The PDK used here is IHP SG13G2 with a modified .lib file: the timing, capacitance and power values were changed, while the .lef, .gds and wire RC files are unchanged. All results below are for the modified .lib, and differ from what the original PDK gives.

--- src/rtl/cdb_arbiter.sv ---
// Round-robin arbiter sharing the common data bus between NUM_FU completion streams, with a
// one-entry output register and mispredict squash by ROB age. Optional counters: CDB_STATS_EN.
module cdb_arbiter #(
  parameter int unsigned NUM_FU       = 3,
  parameter int unsigned GPR_SIZE     = 64,
  parameter int unsigned ROB_IDX_SIZE = 4
) (
  input  logic                                 in_clk,
  input  logic                                 in_rst,
  input  logic [NUM_FU-1:0]                    in_fu_valid,
  input  logic [NUM_FU-1:0][GPR_SIZE-1:0]      in_fu_value,
  input  logic [NUM_FU-1:0][ROB_IDX_SIZE-1:0]  in_fu_rob_idx,
  input  logic [NUM_FU-1:0]                    in_fu_set_nzcv,
  input  logic [NUM_FU-1:0][3:0]               in_fu_nzcv,
  output logic [NUM_FU-1:0]                    out_fu_ready,
  input  logic                                 in_rob_ready,
  input  logic [ROB_IDX_SIZE-1:0]              in_rob_head_idx,
  input  logic                                 in_mispred,
  input  logic [ROB_IDX_SIZE-1:0]              in_mispred_rob_idx,
`ifdef CDB_STATS_EN
  output logic [NUM_FU-1:0][31:0]              out_stall_cnt,
  output logic [31:0]                          out_squash_cnt,
`endif
  output logic                                 out_cdb_valid,
  output logic [GPR_SIZE-1:0]                  out_cdb_value,
  output logic [ROB_IDX_SIZE-1:0]              out_cdb_rob_idx,
  output logic                                 out_cdb_set_nzcv,
  output logic [3:0]                           out_cdb_nzcv
);

  localparam int unsigned PtrW = (NUM_FU > 1) ? $clog2(NUM_FU) : 1;

  logic [PtrW-1:0]         rr_ptr_q, rr_ptr_d;
  logic                    valid_q, valid_d;
  logic [GPR_SIZE-1:0]     value_q, value_d;
  logic [ROB_IDX_SIZE-1:0] rob_idx_q, rob_idx_d;
  logic                    set_nzcv_q, set_nzcv_d;
  logic [3:0]              nzcv_q, nzcv_d;

  logic            can_accept, accept, found, squash;
  logic [PtrW-1:0] winner;

  // Distance from the ROB head; larger means younger.
  function automatic logic [ROB_IDX_SIZE-1:0] age(input logic [ROB_IDX_SIZE-1:0] x,
                                                  input logic [ROB_IDX_SIZE-1:0] head);
    return x - head;
  endfunction

  function automatic logic younger(input logic [ROB_IDX_SIZE-1:0] x,
                                   input logic [ROB_IDX_SIZE-1:0] branch,
                                   input logic [ROB_IDX_SIZE-1:0] head);
    return age(x, head) > age(branch, head);
  endfunction

  assign can_accept = !valid_q || in_rob_ready;

  always_comb begin
    logic [PtrW-1:0] idx;
    out_fu_ready = '0;
    winner       = '0;
    found        = 1'b0;
    idx          = '0;
    for (int unsigned k = 0; k < NUM_FU; k++) begin
      idx = PtrW'((32'(rr_ptr_q) + k) % NUM_FU);
      if (!found && in_fu_valid[idx]) begin
        found  = 1'b1;
        winner = idx;
      end
    end
    if (can_accept && found) out_fu_ready[winner] = 1'b1;
  end

  assign accept = can_accept && found;

  always_comb begin
    rr_ptr_d   = rr_ptr_q;
    valid_d    = valid_q;
    value_d    = value_q;
    rob_idx_d  = rob_idx_q;
    set_nzcv_d = set_nzcv_q;
    nzcv_d     = nzcv_q;
    squash     = 1'b0;
    if (accept) begin
      value_d    = in_fu_value[winner];
      rob_idx_d  = in_fu_rob_idx[winner];
      set_nzcv_d = in_fu_set_nzcv[winner];
      nzcv_d     = in_fu_nzcv[winner];
      valid_d    = 1'b1;
      rr_ptr_d   = (winner == PtrW'(NUM_FU - 1)) ? '0 : winner + PtrW'(1);
      // Wrong-path winner still gets its grant so the FU is released, but is dropped here.
      if (in_mispred && younger(in_fu_rob_idx[winner], in_mispred_rob_idx, in_rob_head_idx)) begin
        valid_d = 1'b0;
        squash  = 1'b1;
      end
    end else if (valid_q && in_rob_ready) begin
      valid_d = 1'b0;
    end else if (valid_q && in_mispred &&
                 younger(rob_idx_q, in_mispred_rob_idx, in_rob_head_idx)) begin
      valid_d = 1'b0;
      squash  = 1'b1;
    end
  end

  always_ff @(posedge in_clk or negedge in_rst) begin
    if (!in_rst) begin
      rr_ptr_q   <= '0;
      valid_q    <= 1'b0;
      value_q    <= '0;
      rob_idx_q  <= '0;
      set_nzcv_q <= 1'b0;
      nzcv_q     <= '0;
    end else begin
      rr_ptr_q   <= rr_ptr_d;
      valid_q    <= valid_d;
      value_q    <= value_d;
      rob_idx_q  <= rob_idx_d;
      set_nzcv_q <= set_nzcv_d;
      nzcv_q     <= nzcv_d;
    end
  end

  assign out_cdb_valid    = valid_q;
  assign out_cdb_value    = value_q;
  assign out_cdb_rob_idx  = rob_idx_q;
  assign out_cdb_set_nzcv = set_nzcv_q;
  assign out_cdb_nzcv     = nzcv_q;

`ifdef CDB_STATS_EN
  always_ff @(posedge in_clk or negedge in_rst) begin
    if (!in_rst) begin
      out_stall_cnt  <= '0;
      out_squash_cnt <= '0;
    end else begin
      for (int unsigned i = 0; i < NUM_FU; i++) begin
        if (in_fu_valid[i] && !out_fu_ready[i] && out_stall_cnt[i] != 32'hFFFF_FFFF) begin
          out_stall_cnt[i] <= out_stall_cnt[i] + 32'd1;
        end
      end
      if (squash && out_squash_cnt != 32'hFFFF_FFFF) out_squash_cnt <= out_squash_cnt + 32'd1;
    end
  end
`else
  logic unused_squash;
  assign unused_squash = squash;
`endif

endmodule

--- config.mk ---
export PLATFORM = ihp-sg13g2
export DESIGN_NAME = cdb_arbiter
export DESIGN_NICKNAME = d
export VERILOG_FILES = /design/src/rtl/cdb_arbiter.sv
export SDC_FILE = /design/constraint.sdc
export NUM_CORES = 1
export LEC_CHECK = 0
export ABC_AREA = 0
export BUFFER_PORTS_ARGS = -buffer_cell sg13g2_buf_2
export CORE_AREA = 20 20 133 192
export CTS_BUF_LIST = sg13g2_buf_8
export DETAILED_ROUTE_END_ITERATION = 10
export DIE_AREA = 0 0 153 212
export LIB_FILES = /design/modified/sg13g2_stdcell_typ_1p20V_25C.lib
export PLACE_DENSITY = 0.82
export SLEW_MARGIN = 20
export SYNTH_ARGS = -nofsm -noshare
export SYNTH_HDL_FRONTEND = slang
export SYNTH_SLANG_ARGS = --single-unit
--- constraint.sdc ---
create_clock -name in_clk -period 3.1 [get_ports in_clk]
set_input_delay 0.62 -clock in_clk [delete_from_list [all_inputs] [get_ports in_clk]]
set_output_delay 0.62 -clock in_clk [all_outputs]
set_load 0.05 [all_outputs]
--- ihp-sg13g2_excerpts/config.mk ---
# Some lines of ihp-sg13g2/config.mk
# A value set with ?= is a default, which the design's own settings replace.
export DONT_USE_CELLS += \
sg13g2_lgcp_1 \
sg13g2_sighold \
sg13g2_slgcp_1 \
sg13g2_dfrbp_2
export CORE_MARGIN ?= 17.5
export PLACE_DENSITY ?= 0.65
export MIN_ROUTING_LAYER    ?= Metal2
export MAX_ROUTING_LAYER    ?= Metal5
--- ihp-sg13g2_excerpts/tech.lef ---
# Some lines of ihp-sg13g2/lef/sg13g2_tech.lef
LAYER Metal2
  TYPE ROUTING ;
  DIRECTION VERTICAL ;
  PITCH 0.48 ;
  WIDTH 0.20 ;
END Metal2
LAYER Metal3
  TYPE ROUTING ;
  DIRECTION HORIZONTAL ;
  PITCH 0.42 ;
  WIDTH 0.20 ;
END Metal3
LAYER Metal4
  TYPE ROUTING ;
  DIRECTION VERTICAL ;
  PITCH 0.48 ;
  WIDTH 0.20 ;
END Metal4
LAYER Metal5
  TYPE ROUTING ;
  DIRECTION HORIZONTAL ;
  PITCH 0.42 ;
  WIDTH 0.20 ;
END Metal5
# Some lines of ihp-sg13g2/lef/sg13g2_stdcell.lef
SITE CoreSite
  CLASS CORE ;
  SIZE 0.48 BY 3.78 ;
END CoreSite
--- ihp-sg13g2_excerpts/setRC.tcl ---
# Some lines of ihp-sg13g2/setRC.tcl
# Resistance in kohm and capacitance in pF, per um of wire. Final timing uses extracted values instead.
set_layer_rc -layer Metal2 -resistance 2.53519E-03 -capacitance 1.69121E-04
set_layer_rc -layer Metal3 -resistance 1.54329E-03 -capacitance 1.82832E-04
set_layer_rc -layer Metal4 -resistance 6.31424E-04 -capacitance 1.66454E-04
set_layer_rc -layer Metal5 -resistance 6.84051E-04 -capacitance 8.57431E-05
set_wire_rc -signal -resistance 2.07259E-03 -capacitance 1.73072E-04
set_wire_rc -clock -resistance 2.48603E-03 -capacitance 1.44812E-04
--- ihp-sg13g2_excerpts/modified/cells.lib ---
/* Modified .lib (not the original IHP SG13G2 values) */
/* Excerpt of the modified library that the flow read. It holds, for a selection of cell families,
   the type with the most instances after synthesis of the first run. Some cells of the worst setup
   path after synthesis of the first run are included. Delay tables are given for some arcs of that
   path, cut to the rows and columns near its slews and loads. The other tables are samples, cut to
   their first index points. Other cells, attributes and tables are omitted. */
/* /design/modified/sg13g2_stdcell_typ_1p20V_25C.lib (modified) */
library (sg13g2_stdcell_typ_1p20V_25C) {
  delay_model : table_lookup;
  capacitive_load_unit (1,pf);
  leakage_power_unit : "1pW";
  time_unit : "1ns";
  voltage_unit : "1V";
  input_threshold_pct_fall : 50;
  input_threshold_pct_rise : 50;
  nom_voltage : 1.2;
  output_threshold_pct_fall : 50;
  output_threshold_pct_rise : 50;
  slew_lower_threshold_pct_fall : 20;
  slew_lower_threshold_pct_rise : 20;
  slew_upper_threshold_pct_fall : 80;
  slew_upper_threshold_pct_rise : 80;
  power_lut_template (POWER_7x7ds1) {
    variable_1 : input_transition_time;
    variable_2 : total_output_net_capacitance;
  }
  lu_table_template (TIMING_DELAY_7x7ds1) {
    variable_1 : input_net_transition;
    variable_2 : total_output_net_capacitance;
  }
  power_lut_template (passive_POWER_7x1ds1) {
    variable_1 : input_transition_time;
  }
  cell (sg13g2_a21o_1) {
    area : 12.7008;
    cell_leakage_power : 188.372;
    pin (X) {
      direction : "output";
      function : "((A1*A2)+B1)";
      timing () {
        related_pin : "A1";
        timing_sense : positive_unate;
        timing_type : combinational;
        cell_rise (TIMING_DELAY_7x7ds1) {
          index_1 ("0.0186, 0.0966");
          index_2 ("0.001, 0.0234");
          values ( \
            "0.0815764, 0.152975", \
            "0.117809, 0.189334" \
          );
        }
      }
      internal_power () {
        related_pin : "B1";
        rise_power (POWER_7x7ds1) {
          index_1 ("0.0186, 0.0966");
          index_2 ("0.001, 0.0234, 0.039");
          values ( \
            "0.00552708, 0.00589509, 0.00589636", \
            "0.00521222, 0.00552455, 0.00564314" \
          );
        }
      }
    }
    pin (A1) {
      direction : "input";
      capacitance : 0.00217406;
      rise_capacitance : 0.00216798;
      fall_capacitance : 0.00218015;
    }
    pin (A2) {
      direction : "input";
      capacitance : 0.00224587;
      rise_capacitance : 0.00228111;
      fall_capacitance : 0.00221062;
    }
    pin (B1) {
      direction : "input";
      capacitance : 0.0021053;
      rise_capacitance : 0.00215677;
      fall_capacitance : 0.00205385;
    }
  }
  cell (sg13g2_and2_1) {
    area : 9.072;
    cell_leakage_power : 170.636;
    pin (X) {
      direction : "output";
      function : "(A*B)";
      timing () {
        related_pin : "A";
        timing_sense : positive_unate;
        timing_type : combinational;
        cell_rise (TIMING_DELAY_7x7ds1) {
          index_1 ("0.0186, 0.0966");
          index_2 ("0.001, 0.0234");
          values ( \
            "0.0888387, 0.18101", \
            "0.131973, 0.225448" \
          );
        }
      }
    }
    pin (A) {
      direction : "input";
      capacitance : 0.00231373;
      rise_capacitance : 0.00231538;
      fall_capacitance : 0.00231207;
    }
    pin (B) {
      direction : "input";
      capacitance : 0.00230787;
      rise_capacitance : 0.00235644;
      fall_capacitance : 0.00225929;
    }
  }
  cell (sg13g2_buf_1) {
    area : 7.2576;
    cell_leakage_power : 130.174;
    pin (X) {
      direction : "output";
      function : "A";
      timing () {
        related_pin : "A";
        timing_sense : positive_unate;
        timing_type : combinational;
        cell_fall (TIMING_DELAY_7x7ds1) {
          index_1 ("0.0186, 0.0966");
          index_2 ("0.001, 0.0234, 0.039");
          values ( \
            "0.0563872, 0.115443, 0.152768", \
            "0.091465, 0.152086, 0.189481" \
          );
        }
      }
    }
    pin (A) {
      direction : "input";
      capacitance : 0.00178808;
      rise_capacitance : 0.00181126;
      fall_capacitance : 0.0017649;
    }
  }
  cell (sg13g2_buf_16) {
    area : 45.36;
    pin (X) {
      direction : "output";
      function : "A";
      timing () {
        related_pin : "A";
        timing_sense : positive_unate;
        timing_type : combinational;
        cell_fall (TIMING_DELAY_7x7ds1) {
          index_1 ("0.0186, 0.0966");
          index_2 ("0.001, 0.3744");
          values ( \
            "0.0675415, 0.138629", \
            "0.107168, 0.17964" \
          );
        }
      }
    }
    pin (A) {
      direction : "input";
      capacitance : 0.0134694;
      rise_capacitance : 0.0136953;
      fall_capacitance : 0.0132436;
    }
  }
  cell (sg13g2_dfrbpq_1) {
    area : 48.9888;
    cell_leakage_power : 969.98;
    pin (Q) {
      direction : "output";
      function : "IQ";
      timing () {
        related_pin : "CLK";
        timing_sense : non_unate;
        timing_type : rising_edge;
        cell_rise (TIMING_DELAY_7x7ds1) {
          index_1 ("0.0186, 0.0966");
          index_2 ("0.001, 0.0234, 0.039");
          values ( \
            "0.15006, 0.212694, 0.254277", \
            "0.186128, 0.249314, 0.291009" \
          );
        }
      }
    }
    pin (CLK) {
      direction : "input";
      capacitance : 0.00221574;
      rise_capacitance : 0.00237548;
      fall_capacitance : 0.00202938;
      internal_power () {
        rise_power (passive_POWER_7x1ds1) {
          index_1 ("0.0186, 0.0966");
          values ( \
            "0.00651761, 0.00628969" \
          );
        }
      }
    }
    pin (D) {
      direction : "input";
      capacitance : 0.0011357;
      rise_capacitance : 0.00112762;
      fall_capacitance : 0.00114378;
    }
    pin (RESET_B) {
      direction : "input";
      capacitance : 0.00406933;
      rise_capacitance : 0.00407727;
      fall_capacitance : 0.0040627;
    }
    ff (IQ,IQN) {
      clear : "RESET_B'";
      clocked_on : "CLK";
      next_state : "D";
    }
  }
  cell (sg13g2_inv_1) {
    area : 5.4432;
    cell_leakage_power : 149.948;
    pin (Y) {
      direction : "output";
      function : "!(A)";
      timing () {
        related_pin : "A";
        timing_sense : negative_unate;
        timing_type : combinational;
        cell_rise (TIMING_DELAY_7x7ds1) {
          index_1 ("0.0186, 0.0966");
          index_2 ("0.001, 0.0234");
          values ( \
            "0.0298188, 0.123101", \
            "0.0577584, 0.1847" \
          );
        }
      }
    }
    pin (A) {
      direction : "input";
      capacitance : 0.00263805;
      rise_capacitance : 0.00268566;
      fall_capacitance : 0.00259045;
    }
  }
  cell (sg13g2_mux2_1) {
    area : 18.144;
    cell_leakage_power : 263.583;
    pin (X) {
      direction : "output";
      function : "(!S*A0)+(S*A1)";
      timing () {
        related_pin : "A0";
        timing_sense : positive_unate;
        timing_type : combinational;
        cell_rise (TIMING_DELAY_7x7ds1) {
          index_1 ("0.0186, 0.0966");
          index_2 ("0.001, 0.0234");
          values ( \
            "0.112756, 0.213546", \
            "0.163441, 0.264706" \
          );
        }
      }
    }
    pin (A0) {
      direction : "input";
      capacitance : 0.0030308;
      rise_capacitance : 0.00307708;
      fall_capacitance : 0.00298451;
    }
    pin (A1) {
      direction : "input";
      capacitance : 0.00314422;
      rise_capacitance : 0.00319032;
      fall_capacitance : 0.00309813;
    }
    pin (S) {
      direction : "input";
      capacitance : 0.00550484;
      rise_capacitance : 0.00555528;
      fall_capacitance : 0.00545439;
    }
  }
  cell (sg13g2_nand2_1) {
    area : 7.2576;
    cell_leakage_power : 130.805;
    pin (Y) {
      direction : "output";
      function : "!(A*B)";
      timing () {
        related_pin : "B";
        timing_sense : negative_unate;
        timing_type : combinational;
        cell_fall (TIMING_DELAY_7x7ds1) {
          index_1 ("0.174, 0.3294, 0.6408");
          index_2 ("0.001, 0.0234");
          values ( \
            "0.123532, 0.32792", \
            "0.154196, 0.413469", \
            "0.194931, 0.546583" \
          );
        }
      }
    }
    pin (A) {
      direction : "input";
      capacitance : 0.0026262;
      rise_capacitance : 0.00266415;
      fall_capacitance : 0.00258824;
    }
    pin (B) {
      direction : "input";
      capacitance : 0.00271009;
      rise_capacitance : 0.00281739;
      fall_capacitance : 0.00260278;
    }
  }
  cell (sg13g2_nor2_1) {
    area : 7.2576;
    cell_leakage_power : 92.0451;
    pin (Y) {
      direction : "output";
      function : "!(A+B)";
      timing () {
        related_pin : "B";
        timing_sense : negative_unate;
        timing_type : combinational;
        cell_rise (TIMING_DELAY_7x7ds1) {
          index_1 ("0.0966, 0.174, 0.3294");
          index_2 ("0.039, 0.0648");
          values ( \
            "0.363792, 0.548276", \
            "0.406632, 0.591027", \
            "0.490797, 0.681058" \
          );
        }
      }
      internal_power () {
        related_pin : "B";
        rise_power (POWER_7x7ds1) {
          index_1 ("0.0186, 0.0966, 0.174");
          index_2 ("0.001, 0.0234");
          values ( \
            "0.00182498, 0.00216632", \
            "0.00175682, 0.00195938", \
            "0.00188272, 0.00194131" \
          );
        }
      }
    }
    pin (A) {
      direction : "input";
      capacitance : 0.00346638;
      rise_capacitance : 0.00343389;
      fall_capacitance : 0.00349887;
    }
    pin (B) {
      direction : "input";
      capacitance : 0.00332773;
      rise_capacitance : 0.00341176;
      fall_capacitance : 0.00324369;
    }
  }
  cell (sg13g2_nor2b_1) {
    area : 9.072;
    pin (Y) {
      direction : "output";
      function : "!(A+!B_N)";
      timing () {
        related_pin : "B_N";
        timing_sense : positive_unate;
        timing_type : combinational;
        cell_fall (TIMING_DELAY_7x7ds1) {
          index_1 ("0.0186, 0.0966, 0.174");
          index_2 ("0.001, 0.0234");
          values ( \
            "0.0730716, 0.14002", \
            "0.114482, 0.182894", \
            "0.140187, 0.209815" \
          );
        }
      }
    }
    pin (A) {
      direction : "input";
      capacitance : 0.00333277;
      rise_capacitance : 0.00341701;
      fall_capacitance : 0.00324852;
    }
    pin (B_N) {
      direction : "input";
      capacitance : 0.00258316;
      rise_capacitance : 0.00261759;
      fall_capacitance : 0.00254874;
    }
  }
  cell (sg13g2_o21ai_1) {
    area : 9.072;
    cell_leakage_power : 144.37;
    pin (Y) {
      direction : "output";
      function : "!((A1+A2)*B1)";
      timing () {
        related_pin : "A2";
        timing_sense : negative_unate;
        timing_type : combinational;
        cell_rise (TIMING_DELAY_7x7ds1) {
          index_1 ("0.0186, 0.0966, 0.174");
          index_2 ("0.001, 0.0234");
          values ( \
            "0.0959134, 0.354837", \
            "0.144152, 0.413267", \
            "0.178009, 0.470344" \
          );
        }
      }
    }
    pin (A1) {
      direction : "input";
      capacitance : 0.003911;
      rise_capacitance : 0.00401845;
      fall_capacitance : 0.00380355;
    }
    pin (A2) {
      direction : "input";
      capacitance : 0.0038751;
      rise_capacitance : 0.00409195;
      fall_capacitance : 0.00365825;
    }
    pin (B1) {
      direction : "input";
      capacitance : 0.00372317;
      rise_capacitance : 0.00382756;
      fall_capacitance : 0.00361878;
    }
  }
  cell (sg13g2_or2_1) {
    area : 9.072;
    cell_leakage_power : 255.067;
    pin (X) {
      direction : "output";
      function : "(A+B)";
      timing () {
        related_pin : "A";
        timing_sense : positive_unate;
        timing_type : combinational;
        cell_rise (TIMING_DELAY_7x7ds1) {
          index_1 ("0.0186, 0.0966");
          index_2 ("0.001, 0.0234");
          values ( \
            "0.0552394, 0.119894", \
            "0.0916598, 0.156827" \
          );
        }
      }
    }
    pin (A) {
      direction : "input";
      capacitance : 0.00259219;
      rise_capacitance : 0.00258227;
      fall_capacitance : 0.0026021;
    }
    pin (B) {
      direction : "input";
      capacitance : 0.00241198;
      rise_capacitance : 0.00246641;
      fall_capacitance : 0.00235753;
    }
  }
  cell (sg13g2_xnor2_1) {
    area : 14.5152;
    cell_leakage_power : 241.511;
    pin (Y) {
      direction : "output";
      function : "!(A^B)";
      timing () {
        related_pin : "A";
        timing_sense : non_unate;
        timing_type : combinational;
        cell_rise (TIMING_DELAY_7x7ds1) {
          index_1 ("0.0186, 0.0966");
          index_2 ("0.001, 0.0234");
          values ( \
            "0.0467806, 0.160317", \
            "0.0704665, 0.187981" \
          );
        }
      }
    }
    pin (A) {
      direction : "input";
      capacitance : 0.00494718;
      rise_capacitance : 0.00497638;
      fall_capacitance : 0.00491797;
    }
    pin (B) {
      direction : "input";
      capacitance : 0.00447771;
      rise_capacitance : 0.00449646;
      fall_capacitance : 0.00445897;
    }
  }
}
(results with the modified .lib)
Word-level counts from Yosys, hierarchy flattened
Index checks and enable logic that the tools add are counted.
- logic and storage cells: 64
- output and inout bits: 77
- input port bits: 234
- register bits after elaboration: 76
- $add $sub $neg: 6
- reduce and logical (&&, ||, !) cells: 13
- order comparisons: 7
- equal/unequal tests: 1
- multiplexer cells: 28
- div/mod/pow operators: 3
- operator list (kind ; count):
    64-bit binary-select mux with 2-bit select ; 1
    32-bit by 2-bit modulo with 32-bit output (second input constant) ; 2
    64-bit 2-to-1 mux ; 1
    2-bit by 2-bit modulo with 32-bit output (second input constant) ; 1
    4-bit binary-select mux with 2-bit select ; 2
    2-bit by 3-bit < comparator with 1-bit output (second input constant) ; 4
    1-bit 2-to-1 mux ; 12
    4-bit subtractor ; 3
    1-bit binary-select mux with 2-bit select ; 4
    4-bit greater-than comparator ; 2
    1-bit logical AND ; 8
    2-bit 2-to-1 mux ; 4
    4-bit 2-to-1 mux ; 2
    2-bit by 1-bit adder with 3-bit output (second input constant) ; 1
    2-bit by 2-bit adder with 3-bit output (second input constant) ; 1
    1-bit zero test ; 3
    3-bit 2-to-1 mux ; 1
    3-bit nonzero test ; 1
    2-bit by 1-bit adder with 2-bit output (second input constant) ; 1
    1-bit demux with 2-bit select ; 1
    2-bit == test (second input constant) ; 1
    2-bit by 1-bit >= comparator with 1-bit output (second input constant) ; 1
    1-bit logical OR ; 1

Longest topological paths before layout
Gate-level depths: netlist of the first run.
- depth in word-level cells: 17
- gate-level depth with buffers: 13
- gate-level depth less buffers: 10

Worst setup path after synthesis of the first run
No wires, ideal clock.
- path kind: input to output
- from: in in_fu_valid[2]
- to: out out_fu_ready[1]
- setup slack: 0.538 ns
- required time: 2.480 ns
- stages: 7
- buffers on the path: 3
- arrival: 1.942 ns
- path through: buf_16 > nor2b_1 > o21ai_1 > nand2_1 > buf_1 > buf_1 > nor2_1
- cells in the longest elaborated chain, start to end: 14
- elaborated cells on any way between the ends: 23
- those cells by class: order compare (2); mux (15); reduce/logical (6)
- RTL lines (element ; RTL line ; text):
    start: declaration ; 10 ; input logic [NUM_FU-1:0] in_fu_valid,
    1-bit binary-select mux with 2-bit select ; 65 ; if (!found && in_fu_valid[idx]) begin
    1-bit 2-to-1 mux (not written as such) ; 65 ;
    1-bit 2-to-1 mux ; 65 ;
    1-bit zero test ; 65 ;
    1-bit logical AND ; 65 ;
    1-bit 2-to-1 mux ; 65 ;
    1-bit zero test ; 65 ;
    1-bit logical AND ; 65 ;
    2-bit 2-to-1 mux ; 65 ;
    2-bit by 3-bit < comparator with 1-bit output (not written as such) or 2-bit by 1-bit >= comparator with 1-bit output (tied branches) ; 70 ; if (can_accept && found) out_fu_ready[winner] = 1'b1;
    1-bit logical AND (not written as such) ; 70 ;
    1-bit 2-to-1 mux (not written as such) ; 70 ;
    1-bit demux with 2-bit select ; 70 ;
    3-bit 2-to-1 mux (*) ; 70 ;
    end: declaration ; 15 ; output logic [NUM_FU-1:0] out_fu_ready,
Every way passes the cells marked *; elsewhere a longest branch is shown, timed or not. The select of a mux whose other input is x is not followed.

Worst setup path after layout of the first run
- from: in in_fu_valid[2]
- to: reg valid_q, in the netlist out_cdb_valid
- cells in the longest elaborated chain, start to end: 16
- elaborated cells on any way between the ends: 25
- those cells by class: add/sub (1); order compare (1); mux (16); reduce/logical (7)
- RTL lines (element ; RTL line ; text):
    1-bit binary-select mux with 2-bit select ; 65 ;
    1-bit 2-to-1 mux (not written as such) ; 65 ;
    1-bit 2-to-1 mux ; 65 ;
    1-bit zero test ; 65 ;
    1-bit logical AND ; 65 ;
    1-bit 2-to-1 mux ; 65 ;
    1-bit zero test ; 65 ;
    1-bit logical AND ; 65 ;
    2-bit 2-to-1 mux ; 65 ;
    4-bit binary-select mux with 2-bit select ; 91 ; if (in_mispred && younger(in_fu_rob_idx[winner], in_mispred_rob_idx, in_rob_head_idx)) begin
    4-bit 2-to-1 mux (not written as such) ; 91 ;
    4-bit subtractor ; 46 ; return x - head;
    4-bit greater-than comparator ; 52 ; return age(x, head) > age(branch, head);
    1-bit logical AND ; 91 ;
    1-bit 2-to-1 mux ; 91 ;
    1-bit 2-to-1 mux ; 83 ; if (accept) begin
    end signal: assignment ; 114 ; valid_q <= valid_d;
    end: declaration ; 34 ; logic valid_q, valid_d;
Several ways; a longest one is shown, not always the timed one. The select of a mux whose other input is x is not followed.
A chain may end at the register's enable or synchronous reset.

The excerpt's cells in the synthesized netlist of the first run
- instances and area (cell type ; count ; total area (um2)):
    nor2_1 ; 224 ; 1625.7
    dfrbpq_1 ; 76 ; 3723.1
    a21o_1 ; 73 ; 927.2
    buf_1 ; 40 ; 290.3
    o21ai_1 ; 22 ; 199.6
    and2_1 ; 10 ; 90.7
    nand2_1 ; 10 ; 72.6
    xnor2_1 ; 8 ; 116.1
    inv_1 ; 8 ; 43.5
    nor2b_1 ; 6 ; 54.4
    or2_1 ; 4 ; 36.3
    mux2_1 ; 3 ; 54.4
    buf_16 ; 2 ; 90.7
    types not in the excerpt (20) ; 127 ; 1434.9
    total ; 613 ; 8759.6

Worst setup path after synthesis of the first run, arc by arc
No wires, ideal clock.
- path kind: input to output
- arrival at the input port: 0.6200 ns
- arcs (cell type ; timing arc ; edge in and out ; slew at the input (ns) ; load capacitance (pF) ; arc delay (ns)):
    buf_16 ; A->X ; fall->fall ; 0.0000 ; 0.0222 ; 0.0621
    nor2b_1 ; B_N->Y ; fall->fall ; 0.0209 ; 0.0037 ; 0.0822
    o21ai_1 ; A2->Y ; fall->rise ; 0.0320 ; 0.0149 ; 0.2656
    nand2_1 ; B->Y ; rise->fall ; 0.2972 ; 0.0018 ; 0.1563
    buf_1 ; A->X ; fall->fall ; 0.0952 ; 0.0156 ; 0.1303
    buf_1 ; A->X ; fall->fall ; 0.0624 ; 0.0324 ; 0.1576
    nor2_1 ; B->Y ; fall->rise ; 0.1145 ; 0.0522 ; 0.4678
- arrival: 1.9420 ns
- required time: 2.4800 ns
- setup slack: 0.5380 ns

(results with the modified .lib)
==> results of run 1 <==
## per-stage QoR
| step | hold slack, ns | worst slack, ns | util, % |
|---|---|---|---|
| 5_1_grt | 0.302 | 0.382 | 64.1 |
| 3_5_place_dp | 0.289 | 0.406 | 61.8 |
| 6_report | 0.293 | 0.598 | 64.1 |
| 4_1_cts | 0.297 | 0.627 | 64.1 |
| 2_1_floorplan | 0.357 | 0.538 | - |
| 3_3_place_gp | 0.285 | 0.465 | 61.8 |
## routing by layer
| layer | vias up | routed length, um | GRT usage [%] |
|---|---|---|---|
| Metal1 | 2873 | - | - |
| Metal2 | 2508 | 14800 | 29.5 |
| Metal3 | 139 | 10900 | 15.6 |
| Metal4 | 0 | 940 | 0.268 |
| Metal5 | - | 0 | 0 |
## worst register-to-register path, stage delays in order (launching register included)
cell      delay (ns)
dfrbpq_1        0.25
nor2b_1         0.08
o21ai_1         0.34
a221oi_1        0.18
a22oi_1         0.18
buf_1           0.20
a21oi_2         0.11
o21ai_1         0.19
nand3_1         0.22
nand2_1         0.14
o21ai_1         0.14
nor2_1          0.07
## worst max-delay path by stage
stage          depth (start not counted)              end            from  slack, ns
5_1_grt                               12    out_cdb_valid  in_fu_valid[2]       0.38
3_5_place_dp                          12    out_cdb_valid  in_fu_valid[2]       0.41
6_report                              12    out_cdb_valid  in_fu_valid[2]       0.60
2_1_floorplan                          7  out_fu_ready[1]  in_fu_valid[2]       0.54
4_1_cts                                6  out_fu_ready[1]  in_fu_valid[2]       0.63
3_3_place_gp                          12    out_cdb_valid  in_fu_valid[2]       0.47
## synth_stat cells (all sizes together) (8+ instances only)
master,instances
nor2,225
nand2,10
a21oi,8
o21ai,22
nor4,69
dfrbpq,76
a22oi,8
inv,8
and2,10
xnor2,8
buf,52
a21o,73
## final cells by class
cell class | instances | area, um2
fill | 1055 | 6740
multi-input combinational | 477 | 4480
sequential | 76 | 3720
timing repair buffer | 383 | 3350
clock buffer | 17 | 401
inverter | 8 | 43.5
clock inverter | 4 | 21.8
## power by group through the flow
stage | sequential (mW) | clock, mW | combinational, mW
after floorplan | 1.98 | 0 | 0.722
after global placement | 1.27 | 0 | 2.10
after detailed placement | 1.28 | 0 | 2.12
after CTS | 1.28 | 0.591 | 2.12
after global routing | 1.32 | 0.632 | 2.26
final | 1.28 | 0.578 | 2.11
## cells by family (layout without fill, tap and decap cells)
| kind of cell | Yosys count | after routing | share of synthesized area [%] |
|---|---|---|---|
| AOI/OAI and AO/OA | 118 | 118 | 15.9 |
| xor gates and xnor gates | 12 | 12 | 1.99 |
| buffers and inverters | 60 | 412 | 6.36 |
| DFF | 76 | 76 | 42.5 |
| muxes | 4 | 4 | 0.849 |
| and+or+nand+nor | 343 | 343 | 32.4 |
## sequential cells by signal, indices dropped and copies added (netlist names)
| register | count |
|---|---|
| out_cdb_nzcv | 4 |
| out_cdb_rob_idx | 4 |
| out_cdb_value | 64 |
| rr_ptr_q | 2 |
| out_cdb_valid | 1 |
| out_cdb_set_nzcv | 1 |
==> impl_results.md, run 1 <==
* Crit Path Max Fanout at 8
* FF-to-FF path depth at 11
* Crit path top cell by count: o21ai_1
* Number of detailed-route iterations in the first pass at 4
* Clock Sink Count at 76
* Setup Viol. Count Final at 0
* Row count at 44
* VDD IR-drop max at 5980 uV
* Clock slew at reported path FFs at 0.03 ns
* Maximum root-to-sink buffer count at 2
* #FFs+latches synth at 76
* Period minus WS final at 2.50 ns
* N_taps at 0
* RSZ-0062 raised after global routing: false
* CP Capture Type: flip-flop
* WP buf/inv at 2
* Commonest cells after routing, fill and taps aside: buf_2, nor2_1, dfrbpq_1
* Finished Cell Area at 0.0120 mm2
* Avg Inst Size Synth at 14.3 um2
* Clock network fraction of total power at 14.6%
* Hold WC Path Type: flip-flop to flip-flop
* Detail Route Antenna Nets at 0
* Yosys Warn Count at 1
* Cell class contributing the biggest share of worst-path delay: compound AO/OA/AOI/OAI gates
* Post-DP Area at 0.0116 mm2
* Antenna diodes at 0
* Dpl hpwl at 22800 um
* Failing checks: max-fanout violations
* Starting density of the core at 46.7%
* I/O pin count at 311
* Yosys cell types at 33
* First-pass GRT wire length at 39200 um
* CP startpoint kind: input pin
* CP arrival at 2.61 ns
* Number of buffers added on ports at 310
* Max Cap Viol at 0
* Least-Margin Pin Slew at 0.391 ns
* Fmax at 0.400 GHz
* Post-Syn Area at 0.00876 mm2
* Slew HR at 84.4%
* Switching power at 1.82 mW
* Initial antenna violation count at 0
* Via Count at 5520
* Critical path type: input pin to flip-flop
* Worst Path Required at 3.20 ns
* Chip Width at 153 um
* Post-Layout Cell Count at 965
* Setup TNS at 0 ns
* Sequential Power Share at 32.2%
* Root buffer cell: buf_8
* GRT Total Usage at 10.9%
* Status: complete, but fails checks
* Pwr Total at 3.97 mW
* Global placement routability congestion at 0.634
* Die height at 212 um
* Post-synth top flop: dfrbpq_1
* Setup Skew at 0.00823 ns
* DR DRC count at 0
* Sw Ratio at 46.0%
* Worst R2R End: out_cdb_valid
* Hold Path Origin: out_cdb_value[48]
* Commonest non-fill, non-tap cell in the layout: buf_2
* Ratio of cells with drive above 1 in the final layout at 34.7%
* Lkg Pwr at 655 nW
* Die area at 0.0324 mm2
* Cell Count Post-Placement at 944
* Routed wire length per instance at 27.5 um
* 1st-iter DRT viols at 277
* Number of global-route vias before repair at 5450
* CTS tree: done
* Vias/cell at 5.72
* Syn Inst Count at 613
* Slew Viols, Final at 0
* Pin count of the biggest net entering global routing at 17
* Area share of the largest cell type after synthesis at 42.5%
* Cell taking the most area after synthesis: dfrbpq_1
* R2r setup slk at 0.88 ns
* Critical path's largest stage delay at 0.34 ns
* Total gr overflow at 0
* Top cells by area, synth: dfrbpq_1, nor2_1, a21o_1
* Setup bufs post-CTS at 0
* Gate power share at 53.2%
* Int Pwr at 2.14 mW
* Cell Chain, Critical Path: buf_2 -> nor2b_1 -> o21ai_1 -> a221oi_1 -> a22oi_1 -> buf_1 -> a21oi_2 -> o21ai_1 -> nand3_1 -> nand2_1 -> o21ai_1 -> nor2_1
* Cts-stage hold buffer count at 0
* Hold path depth at 1
* Hold EP: out_cdb_value[48]
* Num CTS Buffers at 17
* Fin crit share at 80.7%
* Critical R2R Launch: rr_ptr_q[0]
* Total Wirelength at 26600 um
* Critical-path top delay cell: o21ai_1
* Syn Nets at 847
* Max-fanout violation count at 1
* Core area at 0.0188 mm2
* Number of H-tree levels at 4
* Fin nets at 1197
* Synthesis-to-layout area growth at 37.2%
* Pwr dens at 330 mW/mm2
* Post-synthesis sequential area ratio at 42.5%
* Post-cts sizing count at 0
* Final hold violations at 0
* Insertion delay to the later sink of the worst-skew pair at 0.23 ns
(Power assumes the default switching activity.)
==> run 2, diff against run 1 <==
clock period = 2.6 ns   (was 3.1 ns; I/O delays follow)
(results with the modified .lib)
==> run 2 against run 1 <==
The flow still finishes with violations (max-fanout violations). Worst hold slack improved by 0.00068 ns. Final cell count increased by 0.93%. Final area increased by 0.57%. Flip-flop and latch count unchanged. Critical path depth decreased by 1. Wire length about the same. Clock skew decreased by 0.0037 ns. Non-clock buffer count increased by 9. Clock-buffer cell count unchanged. Utilization increased by 0.37 points. Clock power increased by 19%. Critical path type unchanged. Critical endpoint unchanged.
==> impl_results.md, run 2 (synthesis gave the netlist of run 1 again) <==
* Number of global-route vias before repair at 5562 (was 5450)
* Setup WS pre-CTS at 0.146 ns (was 0.406 ns)
* Routed wire length per instance at 27.3 um (was 27.5 um)
* Num CTS Buffers at 17 (unchanged)
* 1st-iter DRT viols at 290 (was 277)
* Pin count of the biggest net entering global routing at 17 (unchanged)
* Setup Skew at 0.00454 ns (was 0.00823 ns)
* Fin nets at 1206 (was 1197)
* Core area at 0.0188 mm2 (unchanged)
* Slew Viols, Final at 0 (unchanged)
* Critical-path top delay cell: nand3_1 (was o21ai_1)
* Insertion delay to the later sink of the worst-skew pair at 0.23 ns (about the same)
* Fmax at 0.435 GHz
* Failing checks: max-fanout violations (unchanged)
* Hold WC Path Type: flip-flop to flip-flop (unchanged)
* Period minus WS final at 2.30 ns
* Crit path top cell by count: o21ai_1 (unchanged)
* Clock slew at reported path FFs at 0.03 ns (about the same)
* First-pass GRT wire length at 39100 um (was 39200 um)
* DR DRC count at 0 (unchanged)
* Worst Path Required at 2.71 ns (was 3.20 ns)
* Pwr dens at 393 mW/mm2 (was 330 mW/mm2)
* VDD IR-drop max at 6970 uV (was 5980 uV)
* Number of H-tree levels at 4 (unchanged)
* Final hold violations at 0 (unchanged)
* Global placement routability congestion at 0.623 (was 0.634)
* I/O pin count at 311 (unchanged)
* CP arrival at 2.40 ns (was 2.61 ns)
* Setup Viol. Count Final at 0 (unchanged)
* Setup TNS at 0 ns (unchanged)
* Post-cts sizing count at 0 (unchanged)
* Vias/cell at 5.69 (was 5.72)
* Cts-stage hold buffer count at 0 (unchanged)
* Root buffer cell: buf_8 (unchanged)
* Cell class contributing the biggest share of worst-path delay: compound AO/OA/AOI/OAI gates (unchanged)
* Final WS setup at 0.303 ns (was 0.598 ns)
* Starting density of the core at 46.7% (unchanged)
* Total Wirelength at 26600 um (about the same)
* N_taps at 0 (unchanged)
* Crit Path Max Fanout at 6 (was 8)
* GRT Total Usage at 10.8% (was 10.9%)
* Via Count at 5545 (was 5520)
* Cell Chain, Critical Path: buf_2 -> nand2b_2 -> o21ai_1 -> o21ai_1 -> o21ai_1 -> xnor2_1 -> o21ai_1 -> o21ai_1 -> nand3_1 -> o21ai_1 -> nor2_1 (was buf_2 -> nor2b_1 -> o21ai_1 -> a221oi_1 -> a22oi_1 -> buf_1 -> a21oi_2 -> o21ai_1 -> nand3_1 -> nand2_1 -> o21ai_1 -> nor2_1)
* Ratio of cells with drive above 1 in the final layout at 34.6% (was 34.7%)
* Commonest non-fill, non-tap cell in the layout: buf_2 (unchanged)
* Commonest cells after routing, fill and taps aside: buf_2, nor2_1, buf_1 (was buf_2, nor2_1, dfrbpq_1)
* Setup bufs post-CTS at 0 (unchanged)
* Lkg Pwr at 648 nW (was 655 nW)
* Maximum root-to-sink buffer count at 2 (unchanged)
* Initial antenna violation count at 0 (unchanged)
* WP buf/inv at 1 (was 2)
* CP startpoint kind: input pin (unchanged)
* CTS tree: done (unchanged)
* Row count at 44 (unchanged)
* RSZ-0062 raised after global routing: false (unchanged)
* Total gr overflow at 0 (unchanged)
* Critical path's largest stage delay at 0.25 ns (was 0.34 ns)
* Number of detailed-route iterations in the first pass at 4 (unchanged)
* Critical path type: input pin to flip-flop (unchanged)
* Number of buffers added on ports at 310 (unchanged)
* Fin crit share at 88.4%
* Clock Sink Count at 76 (unchanged)
* Max-fanout violation count at 1 (unchanged)
* Die height at 212 um (unchanged)
* CP Capture Type: flip-flop (unchanged)
* Antenna diodes at 0 (unchanged)
* Slew HR at 87.7% (was 84.4%)
* Detail Route Antenna Nets at 0 (unchanged)
* Least-Margin Pin Slew at 0.308 ns (was 0.391 ns)
* Max Cap Viol at 0 (unchanged)
* Chip Width at 153 um (unchanged)
* Dpl hpwl at 22800 um (about the same)
* Synthesis-to-layout area growth at 38.0% (was 37.2%)
* Die area at 0.0324 mm2 (unchanged)
* Status: complete, but fails checks (unchanged)
* Max FFs per register at 64 (unchanged)
run 2: cell types whose count changed in the layout (fill, tap and decap cells not counted), sizes merged:
cell and delta:
buf +9
run 2: worst paths after layout:
path,slack [ns],from,endpoint,depth (start not counted)
setup reg to reg,0.46,out_cdb_rob_idx[0],out_cdb_valid,10
min in group asynchronous,0.53,in_rst,out_cdb_value[53],1
max in group asynchronous,1.42,in_rst,out_cdb_value[21],4
hold / removal,0.29,out_cdb_value[14],out_cdb_value[14],1
hold reg to reg,0.29,out_cdb_value[14],out_cdb_value[14],1
setup / recovery,0.30,in_mispred_rob_idx[0],out_cdb_valid,11
run 2: area by class of cell:
cell class / instances / area [um2]
Timing Repair Buffer: 392 / 3420
Fill cell: 1063 / 6680
Multi-Input combinational cell: 477 / 4480
Sequential cell: 76 / 3720
Inverter: 8 / 43.5
Clock buffer: 17 / 401
Clock inverter: 4 / 21.8
run 2: routing by layer:
layer | vias to the layer above | global-route usage (%) | wire length (um)
Metal5 | - | 0 | 0
Metal4 | 0 | 0.197 | 925
Metal3 | 147 | 15.7 | 11100
Metal2 | 2512 | 28.9 | 14600
Metal1 | 2886 | - | -
run 2: metrics by stage:
| stage | std cells | cell area [um2] | power (mW) | hold slack, ns | util, % |
|---|---|---|---|---|---|
| 2_1_floorplan | 613 | 8760 | 3.23 | 0.357 | - |
| 3_3_place_gp | 953 | 11700 | 4.03 | 0.285 | 62.2 |
| 3_5_place_dp | 953 | 11700 | 4.07 | 0.289 | 62.2 |
| 4_1_cts | 974 | 12100 | 4.77 | 0.297 | 64.4 |
| 5_1_grt | 974 | 12100 | 5.02 | 0.301 | 64.4 |
| 6_report | 974 | 12100 | 4.75 | 0.294 | 64.4 |
run 2: worst register-to-register path, stage by stage (launching register included):
cell and delay [ns]:
dfrbpq_1 0.20, nand2b_1 0.25, and2_1 0.16, a221oi_1 0.15, o21ai_1 0.19, o21ai_1 0.22, a22oi_1 0.10, o21ai_1 0.21
nand3_1 0.25, o21ai_1 0.22, nor2_1 0.07
run 2: power by group:
| part | switching [mW] | internal (mW) |
|---|---|---|
| Combinational | 1.75 | 0.781 |
| Sequential | 0.165 | 1.36 |
| Clock | 0.263 | 0.425 |
==> run 3, diff against run 2 <==
CAP_MARGIN = 5   (was default)
CORE_AREA = 20 20 142 206   (was 20 20 133 192)
CTS_BUF_LIST = sg13g2_buf_4   (was sg13g2_buf_8)
DIE_AREA = 0 0 162 226   (was 0 0 153 212)
PLACE_DENSITY = 0.71   (was 0.82)
(results with the modified .lib)
==> run 3 against run 2 <==
The run still ends with max-fanout violations unresolved. Worst setup slack improved by 0.051 ns. Sequential power barely moved. Combinational power barely moved. Final cell count rose by 0.10%. Non-clock buffer count rose by 1. Register-to-register slack got worse by 0.11 ns. Worst hold slack improved by 0.0038 ns. Power fell by 5.0%.
==> impl_results.md, run 3 (synthesis gave the netlist of run 1 again) <==
* Status: complete, but fails checks (unchanged)
* Failing checks: max-fanout violations (unchanged)
* Fin nets at 1207 (was 1206)
* Setup WS pre-CTS at 0.0829 ns (was 0.146 ns)
* Fin crit share at 86.4% (was 88.4%)
* I/O pin count at 311 (unchanged)
* Die height at 226 um (was 212 um)
* Pwr dens at 378 mW/mm2 (was 393 mW/mm2)
* Cell Chain, Critical Path: nand2b_1 -> a21oi_1 -> o21ai_1 -> buf_2 -> buf_1 -> buf_1 -> buf_1 -> buf_1 -> nor2_1 -> nor4_1 -> a21o_1 (was buf_2 -> nand2b_2 -> o21ai_1 -> o21ai_1 -> o21ai_1 -> xnor2_1 -> o21ai_1 -> o21ai_1 -> nand3_1 -> o21ai_1 -> nor2_1)
* Critical-path top delay cell: nor4_1 (was nand3_1)
* Commonest non-fill, non-tap cell in the layout: buf_2 (unchanged)
* Detail Route Antenna Nets at 0 (unchanged)
* N_taps at 0 (unchanged)
* Synthesis-to-layout area growth at 36.2% (was 38.0%)
* Routed wire length per instance at 28.1 um (was 27.3 um)
* Initial antenna violation count at 0 (unchanged)
* CP startpoint kind: flip-flop (was input pin)
* Crit Path Max Fanout at 8 (was 6)
* Critical path type: flip-flop to flip-flop (was input pin to flip-flop)
* Dpl hpwl at 23800 um (was 22800 um)
* Setup TNS at 0 ns (unchanged)
* CP arrival at 2.43 ns (was 2.40 ns)
* RSZ-0062 raised after global routing: false (unchanged)
* 1st-iter DRT viols at 270 (was 290)
* Finished Cell Area at 0.0119 mm2 (was 0.0121 mm2)
* CTS tree: done (unchanged)
* Lkg Pwr at 929 nW (was 648 nW)
* Setup Skew at 0.00689 ns (was 0.00454 ns)
* Commonest cells after routing, fill and taps aside: buf_2, nor2_1, buf_1 (unchanged)
* DR DRC count at 0 (unchanged)
* Num CTS Buffers at 17 (unchanged)
* Hold path depth at 1 (unchanged)
* Slew Viols, Final at 0 (unchanged)
* Cell class contributing the biggest share of worst-path delay: buffers and inverters (was compound AO/OA/AOI/OAI gates)
* Vias/cell at 5.57 (was 5.69)
* WP buf/inv at 5 (was 1)
* Final WS setup at 0.354 ns (was 0.303 ns)
* Post-cts sizing count at 0 (unchanged)
* Die area at 0.0366 mm2 (was 0.0324 mm2)
* Pin count of the biggest net entering global routing at 17 (unchanged)
* Antenna diodes at 0 (unchanged)
* Highest routed layer: Metal5 (was Metal4)
* Post-DP Area at 0.0117 mm2 (about the same)
* First-pass GRT wire length at 40200 um (was 39100 um)
* Root buffer cell: buf_4 (was buf_8)
* Slew HR at 88.8% (was 87.7%)
* Metal2 Wirelength at 15000 um (was 14600 um)
* Number of global-route vias before repair at 5650 (was 5562)
* Fmax at 0.445 GHz (was 0.435 GHz)
* Clock Sink Count at 76 (unchanged)
* Chip Width at 162 um (was 153 um)
* Starting density of the core at 39.8% (was 46.7%)
* Ratio of cells with drive above 1 in the final layout at 34.4% (was 34.6%)
* FF-to-FF path depth at 11 (was 10)
* Final core utilization at 54.2% (was 64.4%)
* Max-fanout violation count at 1 (unchanged)
* Metal3 wire length at 11500 um (was 11100 um)
* Number of buffers added on ports at 310 (unchanged)
* Min Hold Slack at 0.298 ns (was 0.294 ns)
* Crit path top cell by count: buf_1 (was o21ai_1)
* Maximum root-to-sink buffer count at 2 (unchanged)
* CP Capture Type: flip-flop (unchanged)
* VDD IR-drop max at 7260 uV (was 6970 uV)
* Total Wirelength at 27400 um (was 26600 um)
* GRT Total Usage at 9.96% (was 10.8%)
* Fillers at 1358 (was 1063)
* Critical path's largest stage delay at 0.27 ns (was 0.25 ns)
* Final hold violations at 0 (unchanged)
* Number of H-tree levels at 4 (unchanged)
* Max Cap Viol at 0 (unchanged)
* Setup Viol. Count Final at 0 (unchanged)
* CP Depth at 11 (unchanged)
* Total gr overflow at 0 (unchanged)
* Number of detailed-route iterations in the first pass at 4 (unchanged)
* Via Count at 5431 (was 5545)
* Max FFs per register at 64 (unchanged)
* Least-Margin Pin Slew at 0.281 ns (was 0.308 ns)
* Hold WC Path Type: flip-flop to flip-flop (unchanged)
* Clock slew at reported path FFs at 0.05 ns (was 0.03 ns)
* Period minus WS final at 2.25 ns (was 2.30 ns)
* Metal4 wire len at 903 um (was 925 um)
* Worst Path Required at 2.78 ns (was 2.71 ns)
* Insertion delay to the later sink of the worst-skew pair at 0.29 ns (was 0.23 ns)
* Core area at 0.0220 mm2 (was 0.0188 mm2)
* Row count at 48 (was 44)
* Global placement routability congestion at 0.628 (was 0.623)
run 3: changes by cell type in the layout (fill, tap and decap cells not counted), sizes merged:
cell / change
buf: +1
run 3: worst paths after layout:
path                                        start           endpoint  slack (ns)
worst max-delay path                  rr_ptr_q[1]  out_cdb_value[41]        0.35
max in group asynchronous                  in_rst  out_cdb_value[22]        1.59
min in group asynchronous                  in_rst  out_cdb_value[41]        0.47
worst max register to register        rr_ptr_q[1]  out_cdb_value[41]        0.35
worst min register to register  out_cdb_value[43]  out_cdb_value[43]        0.30
worst min-delay path            out_cdb_value[43]  out_cdb_value[43]        0.30
run 3: cell type report:
cell class / instances / area, um2 / share of cell area, %
multi-input cells: 477 / 4480 / 37.5
clock buffers: 17 / 247 / 2.07
inverters: 8 / 43.5 / 0.365
clock inverters: 4 / 21.8 / 0.182
repair buffers: 393 / 3420 / 28.7
flip-flops and latches: 76 / 3720 / 31.2
run 3: power breakdown:
part | total [mW] | switching (mW) | internal [mW]
clock network | 0.450 | 0.235 | 0.214
registers | 1.52 | 0.162 | 1.36
logic | 2.54 | 1.76 | 0.781
run 3: what timing repair did:
action	in CTS	in global routing
hold buffers	0	0
setup endpoints to repair	0	4
setup buffers	0	2
run 3: per-stage QoR:
| stage | power, mW | cells |
|---|---|---|
| floorplan | 3.23 | 613 |
| detailed placement | 4.09 | 952 |
| global placement | 4.05 | 952 |
| global route | 4.82 | 975 |
| CTS | 4.54 | 973 |
| finish | 4.51 | 975 |
run 3: layer usage:
| layer | global-route usage (%) | up-vias |
|---|---|---|
| Metal1 | - | 2883 |
| Metal2 | 26.0 | 2412 |
| Metal5 | 0 | - |
| Metal4 | 0.370 | 4 |
| Metal3 | 14.8 | 132 |
